$ cat config.mk
export PLATFORM = ihp-sg13g2
export DESIGN_NAME = multiplicador_seq_param_flat
export DESIGN_NICKNAME = d
export VERILOG_FILES = /design/src/rtl/multiplicador_seq_param_pkg.sv /design/src/rtl/multiplicador_seq_param_if.sv /design/src/rtl/mult_sign_adj.sv /design/src/rtl/multiplicador_seq_param.sv /design/src/flat_wrapper.sv
export SDC_FILE = /design/constraint.sdc
export NUM_CORES = 1
export LEC_CHECK = 0
export BUFFER_PORTS_ARGS = -buffer_cell sg13g2_buf_2
export CAP_MARGIN = 20
export CORE_MARGIN = 20
export CORE_UTILIZATION = 40
export DETAILED_ROUTE_END_ITERATION = 8
export PLACE_DENSITY = 0.56
export SKIP_LAST_GASP = 1
export SLEW_MARGIN = 20
export SYNTH_ARGS = -nofsm -noshare
export SYNTH_HDL_FRONTEND = slang
export SYNTH_HIERARCHICAL = 1
export SYNTH_SLANG_ARGS = --single-unit
$ cat constraint.sdc
create_clock -name Clk -period 5.5 [get_ports Clk]
set_clock_uncertainty 0.2 [all_clocks]
set_input_delay 1.1 -clock Clk [delete_from_list [all_inputs] [get_ports Clk]]
set_output_delay 1.1 -clock Clk [all_outputs]
set_load 0.03 [all_outputs]
$ cat src/rtl/multiplicador_seq_param_pkg.sv
// Shared constants for the sequential shift-add multiplier: FSM encodings,
// the default operand width and a constant log2 helper for counter sizing.
package multiplicador_seq_param_pkg;

  localparam int DEFAULT_WIDTH = 16;

  localparam logic [1:0] ST_IDLE = 2'd0;
  localparam logic [1:0] ST_CALC = 2'd1;
  localparam logic [1:0] ST_DONE = 2'd2;

  // Ceiling log2, usable in constant expressions (value >= 1).
  function automatic int clog2(input int value);
    int result;
    result = 0;
    for (int i = 0; i < 31; i++) begin
      if ((64'd1 << i) < 64'(value)) begin
        result = i + 1;
      end
    end
    return result;
  endfunction

endpackage

$ cat src/rtl/multiplicador_seq_param_if.sv
// Request/result bundle between the control unit (master) and the
// multiplier (slave). Operands and Signed are sampled together with St.
interface multiplicador_seq_param_if
  import multiplicador_seq_param_pkg::*;
#(
  parameter int WIDTH = DEFAULT_WIDTH
) ();

  logic                 St;
  logic                 Signed;
  logic [WIDTH-1:0]     Multiplicando;
  logic [WIDTH-1:0]     Multiplicador;
  logic                 Done;
  logic                 Idle;
  logic [2*WIDTH-1:0]   Produto;

  modport master (
    output St, Signed, Multiplicando, Multiplicador,
    input  Done, Idle, Produto
  );

  modport slave (
    input  St, Signed, Multiplicando, Multiplicador,
    output Done, Idle, Produto
  );

endinterface

$ cat src/rtl/mult_sign_adj.sv
// Conditional two's-complement negate. Used as |x| on operand entry
// (negate_i = signed mode and sign bit) and as the final product negate.
// Negating zero yields zero, so no -0 artefact can appear.
module mult_sign_adj #(
  parameter int W = 16
) (
  input  logic [W-1:0] value_i,
  input  logic         negate_i,
  output logic [W-1:0] value_o
);

  assign value_o = negate_i ? (~value_i + W'(1)) : value_i;

endmodule

$ cat src/rtl/multiplicador_seq_param.sv
// Sequential shift-add multiplier, WIDTH x WIDTH -> 2*WIDTH, signed or
// unsigned per operation. Works on magnitudes and applies the sign once
// at the end. With EARLY_EXIT the CALC phase stops as soon as no set
// multiplier bits remain. Done/Produto are registered out of the DONE state.
module multiplicador_seq_param
  import multiplicador_seq_param_pkg::*;
#(
  parameter int WIDTH      = DEFAULT_WIDTH,
  parameter bit EARLY_EXIT = 1'b0
) (
  input  logic Clk,
  input  logic Rst,
  multiplicador_seq_param_if.slave bus
);

  localparam int CW = clog2(WIDTH + 1);
  localparam int PW = 2 * WIDTH;

  logic [1:0]       state_q,   state_d;
  logic [CW-1:0]    count_q,   count_d;
  logic [WIDTH-1:0] mcand_q,   mcand_d;
  logic [WIDTH-1:0] mreg_q,    mreg_d;
  logic [PW-1:0]    acc_q,     acc_d;
  logic [PW-1:0]    produto_q, produto_d;
  logic             neg_q,     neg_d;
  logic             done_q,    done_d;

  logic [WIDTH-1:0] mag_a;
  logic [WIDTH-1:0] mag_b;
  logic [PW-1:0]    acc_signed;
  logic [WIDTH-1:0] mreg_shift;
  logic             last_step;

  // Operand magnitudes are taken only in signed mode with the sign bit set.
  mult_sign_adj #(.W(WIDTH)) u_abs_a (
    .value_i  (bus.Multiplicando),
    .negate_i (bus.Signed & bus.Multiplicando[WIDTH-1]),
    .value_o  (mag_a)
  );

  mult_sign_adj #(.W(WIDTH)) u_abs_b (
    .value_i  (bus.Multiplicador),
    .negate_i (bus.Signed & bus.Multiplicador[WIDTH-1]),
    .value_o  (mag_b)
  );

  // Final sign fix-up of the unsigned accumulator.
  mult_sign_adj #(.W(PW)) u_neg_p (
    .value_i  (acc_q),
    .negate_i (neg_q),
    .value_o  (acc_signed)
  );

  assign mreg_shift = mreg_q >> 1;

  // The WIDTH-th step always ends CALC; with EARLY_EXIT an exhausted
  // multiplier ends it sooner.
  assign last_step = (count_q == CW'(WIDTH - 1)) ||
                     (EARLY_EXIT && (mreg_shift == '0));

  // Next-state, datapath and output-register computation.
  always_comb begin
    // NOTE: every *_d starts from its flop value so no path leaves it unassigned (no latches).
    state_d   = state_q;
    count_d   = count_q;
    mcand_d   = mcand_q;
    mreg_d    = mreg_q;
    acc_d     = acc_q;
    produto_d = produto_q;
    neg_d     = neg_q;
    done_d    = 1'b0;

    case (state_q)
      ST_IDLE: begin
        if (bus.St) begin
          mcand_d = mag_a;
          mreg_d  = mag_b;
          neg_d   = bus.Signed &
                    (bus.Multiplicando[WIDTH-1] ^ bus.Multiplicador[WIDTH-1]);
          count_d = '0;
          acc_d   = '0;
          state_d = ST_CALC;
        end
      end

      ST_CALC: begin
        if (mreg_q[0]) begin
          acc_d = acc_q + ({{WIDTH{1'b0}}, mcand_q} << count_q);
        end
        mreg_d  = mreg_shift;
        count_d = count_q + CW'(1);
        if (last_step) begin
          state_d = ST_DONE;
        end
      end

      ST_DONE: begin
        produto_d = acc_signed;
        done_d    = 1'b1;
        state_d   = ST_IDLE;
      end

      default: begin
        state_d = ST_IDLE;
      end
    endcase
  end

  // State registers with synchronous reset taking priority over St.
  always_ff @(posedge Clk) begin
    if (Rst) begin
      state_q   <= ST_IDLE;
      count_q   <= '0;
      mcand_q   <= '0;
      mreg_q    <= '0;
      acc_q     <= '0;
      produto_q <= '0;
      neg_q     <= 1'b0;
      done_q    <= 1'b0;
    end else begin
      // NOTE: non-blocking so every flop samples the pre-edge values of the others.
      state_q   <= state_d;
      count_q   <= count_d;
      mcand_q   <= mcand_d;
      mreg_q    <= mreg_d;
      acc_q     <= acc_d;
      produto_q <= produto_d;
      neg_q     <= neg_d;
      done_q    <= done_d;
    end
  end

  assign bus.Done    = done_q;
  assign bus.Idle    = (state_q == ST_IDLE);
  assign bus.Produto = produto_q;

endmodule

$ cat src/flat_wrapper.sv
// flat-port wrapper written by rule: the top's interface ports become plain ports
module multiplicador_seq_param_flat import multiplicador_seq_param_pkg::*;
#(
  parameter int WIDTH      = DEFAULT_WIDTH,
  parameter bit EARLY_EXIT = 1'b0
)
  (Clk, Rst, bus_St, bus_Signed, bus_Multiplicando, bus_Multiplicador, bus_Done, bus_Idle, bus_Produto);
  multiplicador_seq_param_if #(.WIDTH(WIDTH)) bus_i ();
  input  logic Clk;
  input  logic Rst;
  input wire logic [$bits(bus_i.St)-1:0] bus_St;
  input wire logic [$bits(bus_i.Signed)-1:0] bus_Signed;
  input wire logic [$bits(bus_i.Multiplicando)-1:0] bus_Multiplicando;
  input wire logic [$bits(bus_i.Multiplicador)-1:0] bus_Multiplicador;
  output wire logic [$bits(bus_i.Done)-1:0] bus_Done;
  output wire logic [$bits(bus_i.Idle)-1:0] bus_Idle;
  output wire logic [$bits(bus_i.Produto)-1:0] bus_Produto;
  assign bus_i.St = bus_St;
  assign bus_i.Signed = bus_Signed;
  assign bus_i.Multiplicando = bus_Multiplicando;
  assign bus_i.Multiplicador = bus_Multiplicador;
  assign bus_Done = bus_i.Done;
  assign bus_Idle = bus_i.Idle;
  assign bus_Produto = bus_i.Produto;
  multiplicador_seq_param #(.WIDTH(WIDTH), .EARLY_EXIT(EARLY_EXIT)) u_core (.Clk(Clk), .Rst(Rst), .bus(bus_i));
endmodule
Word-level counts from Yosys, hierarchy flattened
Index checks and enable logic that the tools add are counted.
Operators by class
  bitwise logic cells: 7
  equality and inequality tests: 6
  shift operators: 1
  $add $sub $neg: 5
  reduce and logical (&&, ||, !) cells: 6
  mux-type cells: 14
Operators by type and width (count)
  32-bit 2-to-1 mux: 3
  32-bit case mux with 2 select lines: 1
  16-bit 2-to-1 mux: 3
  16-bit by 1-bit adder with 16-bit output, second input constant: 2
  32-bit by 1-bit adder with 32-bit output, second input constant: 1
  32-bit adder: 1
  16-bit NOT: 2
  32-bit NOT: 1
  16-bit case mux with 2 select lines: 1
  16-bit by 5-bit << shifter with 32-bit output: 1
  5-bit case mux with 2 select lines: 1
  2-bit AND reduction: 3
  5-bit by 1-bit adder with 5-bit output, second input constant: 1
  5-bit by 4-bit == test with 1-bit output, second input constant: 1
  5-bit 2-to-1 mux: 1
  2-bit 2-to-1 mux: 2
  2-bit by 1-bit != test with 1-bit output, second input constant: 2
  2-bit case mux with 2 select lines: 1
  1-bit AND: 3
  3-bit AND reduction: 1
  2-bit by 1-bit == test with 1-bit output, second input constant: 1
  2-bit == test, second input constant: 1
  2-bit zero test: 1
  2-bit != test, second input constant: 1
  3 further kinds: 3
Word-level totals
  logic and storage cells: 47
  bits of input ports: 36
  output and inout bits: 34
  flip-flop bits (word level): 105

Logic depth before layout (Yosys ltp)
Gate-level depths: netlist of the first run.
  depth after elaboration: 5
  gate-level depth with buffers: 19
  mapped depth without buffers: 15

Modules after synthesis
The synthesis of the first run kept the hierarchy.
By module, submodules not included
  multiplicador_seq_param: cells an instance 1031, area each 14560.8 um^2, times used 1, seq. area each 5143.8 um^2
  mult_sign_adj at u_core.u_neg_p: cells an instance 98, area each 1103.2 um^2, times used 1, seq. area each 0.0 um^2
  mult_sign_adj at u_core.u_abs_a ...: cells an instance 48, area each 511.7 um^2, times used 2, seq. area each 0.0 um^2

Worst setup path after synthesis of the first run
Ideal clock, no wire load.
  kind: flip-flop to flip-flop
  start: register u_core.count_q[0]
  end: register u_core.acc_q[31]
  cell stages (with the launch flop): 18
  required time: 5.178 ns
  buffers on the path: 3
  slack: 2.752 ns
  data arrival time: 2.426 ns
  library setup time: 0.122 ns
  period minus slack after synthesis: 2.748 ns
  cell sequence: dfrbpq_1 -> buf_16 -> buf_16 -> mux4_1 -> mux4_1 -> buf_4 -> mux2_1 -> a221oi_1 -> or4_1 -> a221oi_1 -> nand3b_1 -> o21ai_1 -> nand4_1 -> nand4_1 -> nand4_1 -> nand2b_1 -> a21oi_2 -> mux2_1
On the way
  longest elaborated chain between the ends: 4
RTL lines
  start, declared: RTL line multiplicador_seq_param.sv:20  | logic [CW-1:0] count_q, count_d;
  start signal, assigned: RTL line multiplicador_seq_param.sv:123  | count_q <= count_d;
  16-bit by 5-bit << shifter with 32-bit output: RTL line multiplicador_seq_param.sv:88  | acc_d = acc_q + ({{WIDTH{1'b0}}, mcand_q} << count_q);
  32-bit adder: RTL line multiplicador_seq_param.sv:88
  32-bit 2-to-1 mux: RTL line multiplicador_seq_param.sv:87  | if (mreg_q[0]) begin
  32-bit case mux with 2 select lines: RTL line multiplicador_seq_param.sv:73  | case (state_q)
  end signal, assigned: RTL line multiplicador_seq_param.sv:116  | acc_q <= '0;
  end signal, assigned: RTL line multiplicador_seq_param.sv:126  | acc_q <= acc_d;
  end, declared: RTL line multiplicador_seq_param.sv:23  | logic [PW-1:0] acc_q, acc_d;
Every way passes these cells. The select of a mux whose other input is x is not followed.
A chain may end at the register's enable or synchronous reset.

Final worst setup path of the first run
  start: register u_core.count_q[1]
  end: register u_core.acc_q[31]
The elaborated chain is that of the path after synthesis.

==> reports/results.ini, run 1 <==
[run_status]
status = finished with violations
violations = fanout limit

[clock_network]
htree_num_levels = 4
clock_path_buffers = 2
postCtsSetupBuffers = 0
cts_made_buffers = 17
clk_pin_slew_worst_paths_ns = 0.03
clk_latency_ns = 0.31
ctsHoldBuffers = 0
ctsResizeCount = 0
cts_sinks = 105
root_buffer = buf_8
cts_tree = done

[yosys]
synth_cell_types = 40
yosysTopAreaCell = dfrbpq_1
synthMostInstantiatedCell = nand2_1
synth_area_um2 = 16700
synthCells = 1225
synth_top_area_share_pct = 30.8
synthTopCellsByArea = dfrbpq_1 31%, nand2_1 7.8%, o21ai_1 7.8%
syn_area_per_cell_um2 = 13.6
ys_seq_area_share_pct = 30.8
synthTopCellsByCount = 180 x nand2_1, 143 x o21ai_1, 107 x a21oi_1
yosys_warnings = 7
ys_ff_latch = 105
ys.flop_type = dfrbpq_1

[worst_setup_path]
crit_fanout = 8
cp-end-kind = flop
arrival_ns = 3.65
required_ns = 5.49
crit_path_start_kind = flop
path_class = reg2reg

[sta]
fin_tns_setup_ns = 0
finalMaxSlewViolations = 0
min_period_ns = 3.67
drv_fanout = 1
whs_ns = 0.0935
setup_violations = 0
max_freq_ghz = 0.273
hold_violations = 0
fin_crit_sh_pct = 66.7
grt_setup_unrepaired = no
worst_slew_pin_slew_ns = 0.447
relSlewSlack_pct = 82.2

[floorplan]
die_w_um = 244
die_y_um = 244
rows = 53
fp.coreArea_um2 = 40900
io_pins = 70
taps = 0
dieArea_um2 = 59700
start_util_pct = 40.8

[detailed_routing]
drc_errors = 0
dr.pass1.iters = 4
drt-initial-drc-count = 448
ant_nets = 0
wl_per_cell_um = 24.0
vias = 8743
totalWireLength_um = 33800
viasPerCell = 6.20

[global_routing]
grt_pass1_vias = 8615
grt_usage_pct = 7.63
antenna_found_initial = 0
grt_pass1_wl_um = 53600
grt_max_degree = 17
grt-ovfl-total = 0

[finish]
antenna_cells = 0
regArea_um2 = 5140
final_layout_size_suffix_gt1_share_pct = 7.37
fin_nets = 1442
area_growth_pct = 10.4
multiInputGateArea_um2 = 10200
nFillCells = 2603

[power]
power.ir.vdd_worst_uv = 5890
power.leakage_nw = 1460
p_total_mw = 1.98
powerDensity_nw_per_um2 = 107

[run]
maxCapViolations = 0

[placed_design]
gp_congestion = 0.515
io_buffer_count = 69
hpwl_um = 27100

[min_path]
hp-class = reg2reg

-- worst max-delay path, stage by stage, from the launching register on --
cell and delay [ns]:
dfrbpq_1 0.24, buf_1 0.24, buf_1 0.25, buf_1 0.24, inv_4 0.09, mux4_1 0.21
mux2_1 0.21, or2_1 0.13, a22oi_1 0.17, o21ai_1 0.13, a22oi_1 0.14, nand3b_1 0.21
o21ai_1 0.19, nand4_1 0.23, nand4_1 0.09, nand4_1 0.19, nand2b_1 0.14, a21oi_2 0.09
mux2_1 0.16
-- sequential cells by signal, indices dropped and copies added (netlist names) --
register and flops:
u_core/bus.Done 1, u_core/acc_q 32, u_core/mreg_q 16, u_core/bus.Produto 32
u_core/neg_q 1, u_core/mcand_q 16, u_core/state_q 2, u_core/count_q 5
-- placed cells by master, fill, tap and decap left out, types with 40 or more instances in the layout --
cell type / n
nor2_1: 103
nand2_1: 180
buf_2: 69
buf_1: 98
tiehi: 105
a22oi_1: 42
a21oi_1: 107
xnor2_1: 80
o21ai_1: 143
inv_1: 40
dfrbpq_1: 105
-- power breakdown --
group | switching, mW | internal, mW
logic | 0.124 | 0.0920
clock network | 0.245 | 0.440
registers | 0.0166 | 1.06
total | 0.385 | 1.59
-- stage by stage --
stage	util, %	worst slack (ns)	std cells	instance area, um^2
final	45.1	1.83	1411	18400
after CTS	45.1	1.89	1411	18400
after global routing	45.1	1.54	1411	18400
after floorplan	-	2.75	1329	17400
after detailed placement	43.1	1.89	1387	17600
after global placement	43.1	1.95	1387	17600
-- layout make-up --
| class | count | share of cell area, % |
|---|---|---|
| flip-flops and latches | 105 | 27.9 |
| clock buffers | 17 | 4.07 |
| tie cells | 105 | 4.14 |
| repair buffers | 167 | 7.26 |
| multi-input cells | 973 | 55.2 |
| clock inverters | 7 | 0.207 |
| inverters | 37 | 1.17 |
-- cells by family after synthesis --
family,count (synthesis),synth area share [%]
other cells,1,0.0435
buf+inv,146,8.20
compound gates,320,18.6
xor+xnor,90,7.83
flops,105,30.8
simple gates,516,26.8
mux,47,7.74
-- worst paths after layout --
kind / start / end / slack, ns / cells after the start
max: u_core/count_q[1] / u_core/acc_q[31] / 1.83 / 18
min: u_core/bus.Produto[31] / u_core/bus.Produto[31] / 0.09 / 2
max reg2reg: u_core/count_q[1] / u_core/acc_q[31] / 1.83 / 18
min reg2reg: u_core/bus.Produto[31] / u_core/bus.Produto[31] / 0.09 / 2
-- metal layers --
metal / vias up / part of all wire [%] / track usage, % / wire, um
Metal1: 4597 / - / - / -
Metal2: 3957 / 49 / 18.1 / 16700
Metal3: 187 / 47 / 12.8 / 15900
Metal4: 2 / 3.5 / 0.192 / 1190
Metal5: - / 0.012 / 0 / 4
Note: power is estimated with default switching activity, not from simulation.
==> inputs of run 2 (changes only) <==
- clock period: 5.5 -> 3.4 ns (I/O delays scaled with it)
==> reports/results.ini, run 2 (synthesis gave the netlist of run 1 again) <==
[power]
powerDensity_nw_per_um2 = 172
power.leakage_nw = 1450
power.ir.vdd_worst_uv = 4520

[sta]
drv_fanout = 1
fin_crit_sh_pct = 94.4
min_period_ns = 3.21
fin_tns_setup_ns = 0
setup_violations = 0
grt_setup_unrepaired = no
finalMaxSlewViolations = 0
worst_slew_pin_slew_ns = 0.396
max_freq_ghz = 0.311
final.setup.worst_slack_ns = 0.189
relSlewSlack_pct = 84.2
hold_violations = 0

[run_status]
violations = fanout limit
status = finished with violations

[floorplan]
taps = 0
fp.coreArea_um2 = 40900
start_util_pct = 40.8
io_pins = 70
dieArea_um2 = 59700
rows = 53
die_y_um = 244
die_w_um = 244

[detailed_routing]
wl_per_cell_um = 24.2
dr.pass1.iters = 4
drc_errors = 0
totalWireLength_um = 34400
vias = 8772
viasPerCell = 6.15
ant_nets = 0
drt-initial-drc-count = 399

[worst_setup_path]
path_class = reg2reg
crit_path_start_kind = flop
required_ns = 3.38
crit_fanout = 8
cp-end-kind = flop
reg2reg_slack_ns = 0.19
arrival_ns = 3.19

[clock_network]
clk_latency_ns = 0.32
cts_tree = done
ctsHoldBuffers = 0
cts_made_buffers = 17
clock_path_buffers = 2
clk_pin_slew_worst_paths_ns = 0.03
htree_num_levels = 4
root_buffer = buf_8
cts_sinks = 105

[global_routing]
grt_usage_pct = 7.72
grt_pass1_vias = 8605
grt-ovfl-total = 0
grt_pass1_wl_um = 54200
grt_max_degree = 17
antenna_found_initial = 0

[finish]
multiInputGateArea_um2 = 10200
antenna_cells = 0
nFillCells = 2602
fin_nets = 1457
final_area_um2 = 18600
area_growth_pct = 11.3
final_common_cell = nand2_1
layout_common_cells = 180 x nand2_1, 143 x o21ai_1, 107 x a21oi_1
regArea_um2 = 5150
final_cells = 1426
final_layout_size_suffix_gt1_share_pct = 8.13

[run]
maxCapViolations = 0

[placed_design]
place_inst = 1395
placed_area_um2 = 17700
hpwl_um = 27500
gp_congestion = 0.523
io_buffer_count = 69
dp_slack_ns = 0.149

[min_path]
hp-class = reg2reg

==> run 2: cell types whose count changed in the layout (fill, tap and decap cells not counted) <==
cell / previous run / this run
buf_1: 98 / 102
buf_2: 69 / 77
buf_4: 0 / 1
buf_8: 1 / 3
dfrbpq_1: 105 / 104
dfrbpq_2: 0 / 1
==> run 2: worst max-delay path, stage by stage, from the launching register on <==
cell and delay (ns):
dfrbpq_1 0.29, buf_4 0.19, buf_8 0.10, mux4_1 0.20, a22oi_1 0.16, o21ai_1 0.19
and3_1 0.14, a221oi_1 0.21, or4_1 0.14, a221oi_1 0.05, nand3b_1 0.18, o21ai_1 0.14
nand4_1 0.20, nand4_1 0.09, nand4_1 0.21, xor2_1 0.14, mux2_1 0.19, a21oi_2 0.05
==> run 2: report_power, final <==
part | internal (mW) | switching [mW]
Sequential | 1.71 | 0.0278
Combinational | 0.152 | 0.202
Clock | 0.712 | 0.391
==> run 2: path summary, 6_finish.rpt <==
check | start | endpoint | cells past startpoint
worst min-delay path | u_core/bus.Produto[9] | u_core/bus.Produto[9] | 2
worst max register to register | u_core/count_q[1] | u_core/acc_q[30] | 17
worst min register to register | u_core/bus.Produto[9] | u_core/bus.Produto[9] | 2
worst max-delay path | u_core/count_q[1] | u_core/acc_q[30] | 17
==> run 2: layer usage <==
layer	wire [um]	GRT usage, %	up-vias
Metal5	32	0	-
Metal4	1020	0.125	5
Metal3	16400	13.1	162
Metal2	17000	18.2	3974
Metal1	-	-	4631
==> run 2: timing repair <==
action	4_1_cts	5_1_grt
setup buffers	0	7
endpoints found under the hold margin	0	0
gates resized for setup	0	1
setup endpoints to repair	0	4
==> run 2: area by class of cell <==
class,instances,area share [%]
sequential,105,27.7
clock buffer,17,4.03
clock inverter,7,0.205
inverter,37,1.16
tie,105,4.10
timing repair buffer,182,8.08
multi-input combinational,973,54.7
==> run 2: metrics by stage <==
stage / hold slack, ns / util, % / total power, mW
floorplan: 0.0838 / - / 2.04
global placement: 0.0885 / 43.4 / 2.10
detailed placement: 0.0900 / 43.4 / 2.11
CTS: 0.0999 / 45.3 / 3.23
global route: 0.112 / 45.5 / 3.32
finish: 0.0956 / 45.5 / 3.20
==> inputs of run 3 (changes only) <==
- ABC_AREA: not set -> 1
==> reports/results.ini, run 3 <==
[yosys]
synth_cell_types = 35
synth_top_area_share_pct = 35.6
yosysTopAreaCell = dfrbpq_1
synthTopCellsByArea = dfrbpq_1 36%, nand2_1 10%, o21ai_1 9.2%
synthCells = 1189
ys_seq_area_share_pct = 35.6
synthMostInstantiatedCell = nand2_1
synthTopCellsByCount = 207 x nand2_1, 160 x inv_1, 147 x o21ai_1
synth_area_um2 = 14400
yosys_warnings = 7
ys_ff_latch = 105
syn_area_per_cell_um2 = 12.1
ys.flop_type = dfrbpq_1

[worst_setup_path]
cp-startpoint = u_core/count_q[0]
cp-end-kind = flop
arrival_ns = 3.12
crit_slowest_cell = dfrbpq_2
path_class = reg2reg
crit_top_cell = nand2_2
cpPeakStageDelay_ns = 0.20
required_ns = 3.37
crit_end = u_core/acc_q[31]
crit_fanout = 7
reg2reg_depth = 40
r2r_start = u_core/count_q[0]
r2r-end = u_core/acc_q[31]
reg2reg_slack_ns = 0.25
crit_path_start_kind = flop

[placed_design]
io_buffer_count = 69
gp_congestion = 0.507
placed_area_um2 = 15900
hpwl_um = 22300

[global_routing]
grt-ovfl-total = 0
grt_max_degree = 17
grt_pass1_wl_um = 43700
antenna_found_initial = 0
grt_pass1_vias = 7637
grt_usage_pct = 7.05

[clock_network]
root_buffer = buf_8
clk_pin_slew_worst_paths_ns = 0.03
htree_num_levels = 4
cts_made_buffers = 17
clk_latency_ns = 0.32
cts_tree = done
clock_path_buffers = 2
cts_sinks = 105

[power]
power.leakage_nw = 1200
power.ir.vdd_worst_uv = 4500
powerDensity_nw_per_um2 = 191

[sta]
finalMaxSlewViolations = 0
worst_slew_pin_slew_ns = 0.375
hold_violations = 0
drv_fanout = 1
relSlewSlack_pct = 85.0
fin_tns_setup_ns = 0
setup_violations = 0
grt_setup_unrepaired = yes
fin_crit_sh_pct = 92.8
min_period_ns = 3.15
max_freq_ghz = 0.317

[finish]
antenna_cells = 0
layout_common_cells = 206 x nand2_1, 167 x inv_1, 147 x o21ai_1
area_growth_pct = 16.1
final_common_cell = nand2_1
final_layout_size_suffix_gt1_share_pct = 10.7
nFillCells = 2261
final_area_um2 = 16800
fin_nets = 1445

[run_status]
violations = fanout limit
status = finished with violations

[detailed_routing]
metal4WireLength_um = 680
drc_errors = 0
wl_metal2_um = 13600
highest_layer = Metal4
drt-initial-drc-count = 266
ant_nets = 0
viasPerCell = 5.41
vias = 7648
wl_metal3_um = 13200
totalWireLength_um = 27500
wl_per_cell_um = 19.5
dr.pass1.iters = 4

[floorplan]
die_y_um = 230
die_w_um = 230
fp.coreArea_um2 = 35100
taps = 0
start_util_pct = 41.1
rows = 49
dieArea_um2 = 52900
io_pins = 70

[min_path]
whs_path_depth = 2
hp-class = reg2reg

[run]
maxCapViolations = 0

==> run 3: cell types whose count changed after synthesis, sizes merged, moves of 21 or more <==
cell / before / now
buf: 109 / 57
nor3: 39 / 12
nand3: 26 / 57
inv: 37 / 166
a22oi: 42 / 4
or3: 21 / 0
a21oi: 111 / 147
xnor2: 80 / 58
nand2: 180 / 238
mux2: 25 / 2
mux4: 22 / 0
==> run 3: layer usage <==
layer   up-vias  track usage [%]
Metal5        -                0
Metal4        0            0.159
Metal3       98             12.3
Metal2     3320             16.2
Metal1     4230                -
==> run 3: per-stage QoR <==
stage / std cells / total power [mW] / utilization (%) / hold WS (ns) / worst slack (ns)
6_report: 1414 / 3.20 / 47.8 / 0.103 / 0.246
5_1_grt: 1414 / 3.34 / 47.8 / 0.123 / -0.0613
4_1_cts: 1405 / 3.23 / 47.5 / 0.110 / 0.129
3_5_place_dp: 1381 / 2.13 / 45.3 / 0.0999 / 0.147
3_3_place_gp: 1381 / 2.12 / 45.3 / 0.0984 / 0.227
2_1_floorplan: 1293 / 2.03 / - / 0.0761 / 0.563
==> run 3: cell families after synthesis <==
group,synth area share (%)
multiplexers,0.251
buffers and inverters,9.84
flip-flops,35.6
AO/OA/AOI/OAI,20.0
XOR/XNOR,5.93
other,0.0503
AND/OR/NAND/NOR,28.3
==> run 3: worst max-delay path: cells and delay by family (launching register included) <==
kind | cells | cell delay, ns
AOI/OAI and AO/OA | 3 | 0.33
DFF | 1 | 0.20
buffers and inverters | 2 | 0.13
and+or+nand+nor | 35 | 2.18
==> run 3: cell type report <==
cell class	instances	area, um^2	area share (%)
multi-input cells	860	7880	47.0
flip-flops and latches	105	5150	30.7
repair buffers	154	1260	7.50
inverters	166	936	5.58
tie cells	105	762	4.54
clock buffers	17	749	4.47
clock inverters	7	38.1	0.227
==> run 3: worst min-delay path by stage <==
stage	startpoint	end	slack, ns
finish	u_core/mcand_q[5]	u_core/mcand_q[5]	0.10
global route	u_core/mcand_q[5]	u_core/mcand_q[5]	0.12
CTS	u_core/mcand_q[6]	u_core/mcand_q[6]	0.11
detailed placement	u_core/mcand_q[6]	u_core/mcand_q[6]	0.1
global placement	u_core/mcand_q[6]	u_core/mcand_q[6]	0.1
floorplan	u_core/mcand_q[14]	u_core/mcand_q[14]	0.08
==> run 3: power breakdown <==
group	internal [mW]	switching, mW
Combinational	0.132	0.237
Clock	0.712	0.375
Sequential	1.73	0.0201
==> run 3: timing repair <==
item                                    in CTS  in global routing
setup buffers                                0                  9
hold buffers                                 0                  0
endpoints found under the setup margin       0                  6
gates resized for setup                      0                  5
